`src/rtl/clkdiv_prog.sv`:
```
// Programmable clock-enable divider: runtime-loadable ratio N, ~50% square wave and one-cycle
// tick per period. Reloads take effect only at a wrap, so periods are never cut short.
module clkdiv_prog #(
  parameter int unsigned WIDTH       = 16,
  parameter int unsigned DEFAULT_DIV = 32
) (
  input  logic             clk,
  input  logic             rst,
  input  logic             en,
  input  logic [WIDTH-1:0] div_in,
  input  logic             div_load,
  output logic             clk_out,
  output logic             tick,
  output logic [WIDTH-1:0] count,
  output logic [WIDTH-1:0] div_active,
  output logic             pending
);

  localparam logic [WIDTH-1:0] DivRst = WIDTH'(DEFAULT_DIV);
  localparam logic [WIDTH-1:0] DivMin = WIDTH'(2);

  logic [WIDTH-1:0] count_q, count_d;
  logic [WIDTH-1:0] div_active_q, div_active_d;
  logic [WIDTH-1:0] pend_div_q, pend_div_d;
  logic             pending_q, pending_d;
  logic             clk_out_q, clk_out_d;
  logic             tick_q, tick_d;

  logic [WIDTH-1:0] load_val;
  logic [WIDTH-1:0] count_inc;
  logic [WIDTH-1:0] half_ceil;
  logic             at_last;
  logic             wrap;

  // Ratios below 2 are clamped at capture so div_active can never hold 0 or 1.
  assign load_val  = (div_in < DivMin) ? DivMin : div_in;
  assign count_inc = count_q + WIDTH'(1);
  assign half_ceil = (div_active_q >> 1) + {{(WIDTH-1){1'b0}}, div_active_q[0]};
  assign at_last   = (count_q == (div_active_q - WIDTH'(1)));
  assign wrap      = en & at_last;

  always_comb begin
    count_d      = count_q;
    clk_out_d    = clk_out_q;
    tick_d       = 1'b0;
    div_active_d = div_active_q;
    pend_div_d   = pend_div_q;
    pending_d    = pending_q;

    if (wrap) begin
      count_d   = '0;
      clk_out_d = 1'b0;
      tick_d    = 1'b1;
      pending_d = 1'b0;
      // A load coinciding with the wrap beats any older pending ratio.
      if (div_load) begin
        div_active_d = load_val;
      end else if (pending_q) begin
        div_active_d = pend_div_q;
      end
    end else begin
      if (en) begin
        count_d   = count_inc;
        clk_out_d = (count_inc >= half_ceil);
      end
      if (div_load) begin
        pend_div_d = load_val;
        pending_d  = 1'b1;
      end
    end
  end

  always_ff @(posedge clk) begin
    if (rst) begin
      count_q      <= '0;
      clk_out_q    <= 1'b0;
      tick_q       <= 1'b0;
      div_active_q <= DivRst;
      pend_div_q   <= '0;
      pending_q    <= 1'b0;
    end else begin
      count_q      <= count_d;
      clk_out_q    <= clk_out_d;
      tick_q       <= tick_d;
      div_active_q <= div_active_d;
      pend_div_q   <= pend_div_d;
      pending_q    <= pending_d;
    end
  end

  assign count      = count_q;
  assign clk_out    = clk_out_q;
  assign tick       = tick_q;
  assign div_active = div_active_q;
  assign pending    = pending_q;

endmodule

```
`config.mk`:
```
export PLATFORM = asap7
export DESIGN_NAME = clkdiv_prog
export DESIGN_NICKNAME = d
export VERILOG_FILES = /design/src/rtl/clkdiv_prog.sv
export SDC_FILE = /design/constraint.sdc
export NUM_CORES = 1
export LEC_CHECK = 0
export ABC_AREA = 1
export BUFFER_PORTS_ARGS = -buffer_cell BUFx4_ASAP7_75t_R
export CORE_ASPECT_RATIO = 0.6
export CORE_MARGIN = 2.5
export CORE_UTILIZATION = 49
export CORNER = BC
export DETAILED_ROUTE_END_ITERATION = 8
export PLACE_DENSITY = 0.7
export SLEW_MARGIN = 15
export SYNTH_ARGS = -nofsm -noshare
export SYNTH_HDL_FRONTEND = slang
export SYNTH_SLANG_ARGS = --single-unit
```
`constraint.sdc`:
```
# times in ps, capacitances in fF
create_clock -name clk -period 630 [get_ports clk]
set_input_delay 31.5 -clock clk [delete_from_list [all_inputs] [get_ports clk]]
set_output_delay 31.5 -clock clk [all_outputs]
set_load 1 [all_outputs]
```
Word-level counts from Yosys, hierarchy flattened
Cells that the tools add are included.
{ "totals": {"register_bits": 51, "inputBits": 20, "out_inout_bits": 35, "word_cells": 22} }
{ "classes": {"addsub": 3, "n_lt_le_gt_ge": 2, "n_eq_ne": 1, "n_mux": 4, "bitwise_logic": 2, "reduce_logical": 4} }
{ "op_table": {"columns": ["cell", "n"], "rows": [
  ["2-to-1 mux 16 bit", 3],
  ["adder 15 x 1 -> 16 bit", 1],
  ["adder 16 x 1 -> 16 bit (second input constant)", 1],
  ["equality test 16 bit", 1],
  [">= comparator 16 bit", 1],
  ["< comparator 16 x 2 -> 1 bit (second input constant)", 1],
  ["subtractor 16 x 1 -> 16 bit (second input constant)", 1],
  ["AND reduction 2 bit", 2],
  ["nonzero test 2 bit", 1],
  ["OR reduction 2 bit", 1],
  ["AND 1 bit", 1],
  ["2-to-1 mux 1 bit", 1],
  ["NOT 1 bit", 1]
]} }

Depth between registers and ports, before layout
{ "depth": {"ltp_word": 5, "depth_mapped": 16, "ltp_nobuf": 14} }

Least setup slack after synthesis
No wires, ideal clock.
{ "synth_path": {"kind": "flip-flop to flip-flop", "from": "register div_active_q[5], in the netlist div_active[5]", "to": "register count_q[15], in the netlist count[15]", "setup_time_ps": 15.0, "arrival_ps": 275.3, "required_time_ps": 615.0, "slack_ps": 339.7, "path_stages_with_launch": 13, "path_buffers": 0, "period_less_slack_ps": 290.3, "cell_sequence": "DFFHQNx1 > NAND2x2 > NOR2x2 > NAND2x2 > NOR2x1 > AND2x4 > XOR2x2 > INVx1 > NAND3x2 > INVx2 > AOI21x1 > INVx5 > NOR2x2"} }
{ "synth_via": {"elab_chain_cells": 4} }
{ "synth_lines": {"columns": ["element", "line_no", "rtl"], "rows": [
  ["start, declared", "23", "logic [WIDTH-1:0] div_active_q, div_active_d;"],
  ["start signal, assigned", "78", "div_active_q <= DivRst;"],
  ["start signal, assigned", "85", "div_active_q <= div_active_d;"],
  ["subtractor 16 x 1 -> 16 bit", "39", "assign at_last = (count_q == (div_active_q - WIDTH'(1)));"],
  ["equality test 16 bit", "39", null],
  ["AND 1 bit", "40", "assign wrap = en & at_last;"],
  ["OR reduction 2 bit (no source line)", null, null],
  ["end signal, assigned", "82", "count_q <= count_d;"],
  ["end, declared", "22", "logic [WIDTH-1:0] count_q, count_d;"]
]} }
Every way passes these cells.
A chain may end at the register's enable or synchronous reset.

Worst setup path in the final report
{ "layout_path": {"from": "register div_active_q[0], in the netlist div_active[0]", "to": "register pend_div_q[0]"} }
{ "layout_via": {"elab_chain_cells": 5} }
{ "layout_lines": {"columns": ["element", "line_no", "rtl"], "rows": [
  ["subtractor 16 x 1 -> 16 bit", "39", null],
  ["equality test 16 bit", "39", null],
  ["AND 1 bit", "40", null],
  ["NOT 1 bit (no source line)", null, null],
  ["AND reduction 2 bit (no source line)", null, null],
  ["end signal, assigned", "86", "pend_div_q <= pend_div_d;"],
  ["end, declared", "24", "logic [WIDTH-1:0] pend_div_q, pend_div_d;"]
]} }
Every way passes these cells.

==> reports/qor.yml <==
wirelength_m2_microns: 600
drt_iter0_drc: 79
fp-row-count: 32
postSynth.asyncResetShare_pct: 0
synth_fa_ha_area_share_pct: 0.1946
num-fill-cells: 740
synth_comb_area_leader: "simple AND/OR/NAND/NOR gates"
worst_setup_path_start_kind: "flop"
slew-limit-headroom_pct: 44.88
cts.htree.levels: 2
post-route-min-period_ps: 352.5
nets: 635
first_pass_iters: 4
ff_latch_area_sq_um: 14.87
pin_count: 55
cts_buffers: 5
r2r-start: "div_active[0]"
avgRoutedWirePerCell_microns: 1.932
yosys.area_share.simple_pct: 39.51
power.static_leakage_nw: 49.11
via_per_inst: 6.619
synth_top_flop_cell: "DFFHQNx1"
clock_sinks: 51
crit_type: "reg2reg"
postCtsSetupRepairBufs: 0
power_density_nw_per_um2: 3630
grt_pass1_wl_microns: 2132
tightest_slew_ps: 176.4
report.final.slew_viol_count: 0
reg2reg_slack_ps: 277
grt_use_total_pct: 5.688
setup_slack_ps: 277.5
grt_max_degree: 36
cts_resized: 0
worstSkewPairLatency_ps: 46
num_vias: 4501
grt-ovfl-total: 0
netlist_top_cells_area: "DFFHQNx1 (22%), NOR2x1 (14%), NAND2x1 (9.6%)"
crit_fanout: 18
ys_seq_area_share_pct: 22.06
synth.cell_area_sq_um: 67.42
fin_skew_ps: 3.414
syn_inst: 577
synth-xor-area-share_pct: 10.01
hold_start: "div_in[4]"
grt_pass1_vias: 4313
dieHeight_microns: 14.09
r2r-end: "pend_div_q[0]"
peakVddDrop_mv: 1.323
reg2reg_depth: 13
n_antenna_cell: 0
hpwl_microns: 1098
yosysMostFrequentCell: "NOR2x1"
dr_wl_m3_microns: 567
dp_slack_ps: 281.9
port-buffer-count: 54
endpoint: "pend_div_q[0]"
status: "completed"
finalHoldViolations: 0
routed-wl-m4_microns: 105
antenna_left: 0
fmax_ghz: 2.836
core_sq_um: 130.2
yosysWarnings: 1
syn-num-nets: 597
drc: 0
endpoint_kind: "flop"
ctsHoldBuffers: 0
synth_compound_area_share_pct: 19.44
worstPathArrival_ps: 391
yosysUniqueCellTypes: 34
ys_seq_elements: 51
multi_input_area_sq_um: 46.63
synthDominantCellAreaShare_pct: 22.06
hold_path.class: "in2reg"
area_growth_pct: 8.932
routed_wl_microns: 1314
yosysTopAreaCell: "DFFHQNx1"
ctsLongestPathBuffers: 2
gp_congestion: 0.5472
avgSynthCellArea_sq_um: 0.1168
cts_tree: "done"
clkTransAtPathRegs_ps: 24
tns_ps: 0
rsz0062_at_grt: "false"
die_w_microns: 20.14
cp.required_ps: 668
cap_violations: 0
fin_crit_sh_pct: 55.96
setup_viol: 0
netlist_top_cells_count: "NOR2x1 (108), NAND2x1 (74), INVx1 (71)"
dieArea_sq_um: 283.7
clockRootBuffer: "BUFx4"
drive_gt1_share_pct: 27.44
initial_core_util_pct: 51.79
critPathLaunch: "div_active[0]"
==> stage by stage <==
step	util (%)	power (W)	hold WS [ps]	std cells	instance area [sq um]
after floorplan	-	0.0001744	36.18	577	67.42
after global placement	55.58	0.0001843	48.92	672	72.35
after detailed placement	55.58	0.0001848	49.21	672	72.35
after CTS	56.42	0.0002679	4.561	680	73.44
after global routing	56.42	0.0002736	3.266	680	73.44
final	56.42	0.0002666	5.322	680	73.44
==> critical path: stages, from the launching register on <==
cell,delay (ps)
DFFHQNx1,64
NAND2x2,27
NOR2x1,17
NAND2x1,22
NOR2x1,17
AND2x4,19
NAND2x2,10
NAND2x2,10
NAND2x2,11
NOR2x2,11
NAND3x1,21
OAI21x1,56
AND2x2,39
NOR2x1,8
==> cells in the final DEF (no fill, tap or decap) <==
cell type  Yosys  routed
NOR3x1         6       6
OR3x1          1       1
DFFHQNx1      51      51
AOI211x1       1       1
NAND3x1        9       9
INVx3          2       4
NAND3x2        3       3
BUFx24         0       1
AO21x1        33      33
XOR2x2        38      38
NOR2x1       108     108
BUFx4          0      59
MAJx2          1       1
AND2x2        22      22
AND4x1         1       1
OA21x2         7       7
INVx5          1       1
NAND2x1       74      74
INVx1         71      71
NOR2x2        13      13
NOR3x2         2       2
XOR2x1         1       1
XNOR2x2        3       3
AND2x4         1       1
AOI21x1       39      39
AND3x1         6       6
OAI21x1       39      39
NAND2x2       10      10
INVx2          2       2
OA211x2        2       2
OR4x1          7       7
==> where the power goes <==
| part | internal [W] | switching (W) | total, W |
|---|---|---|---|
| clock network | 0.0000421 | 0.0000449 | 0.0000869 |
| logic | 0.0000223 | 0.0000280 | 0.0000503 |
| registers | 0.000125 | 0.00000393 | 0.000129 |
| total | 0.000190 | 0.0000768 | 0.000267 |
==> cell type report <==
cell class / count / share of cell area (%)
Tap cell: 64 / 2.541
Clock buffer: 6 / 1.290
Timing Repair Buffer: 54 / 7.504
Clock inverter: 2 / 0.1985
Multi-Input combinational cell: 427 / 63.49
Sequential cell: 51 / 20.25
Inverter: 76 / 4.725
==> routing by layer <==
metal	share of wire [%]	GRT usage, %
M5	3.1	1.217
M6	0	0
M4	8.0	2.105
M7	0	0
M2	46	14.09
M3	43	10.18
==> worst min-delay path by stage <==
stage	endpoint	slack, ps	cells past startpoint
finish	pend_div_q[4]	5	3
global route	pend_div_q[4]	3	3
floorplan	pend_div_q[6]	36	2
CTS	pend_div_q[9]	5	3
global placement	pend_div_q[0]	49	2
detailed placement	pend_div_q[0]	49	2
==> state kept, by name, indices dropped and copies added, names as in the netlist <==
| register | count |
|---|---|
| clk_out | 1 |
| count | 16 |
| div_active | 16 |
| pend_div_q | 16 |
| pending | 1 |
| tick | 1 |
==> cell families (layout without fill, tap and decap cells) <==
| kind of cell | after synthesis | after routing |
|---|---|---|
| xor gates and xnor gates | 42 | 42 |
| adders and majority gates | 1 | 1 |
| DFF | 51 | 51 |
| buffers and inverters | 99 | 138 |
| and+or+nand+nor | 263 | 263 |
| AOI/OAI and AO/OA | 121 | 121 |
Power figures use the tool's default switching activity.
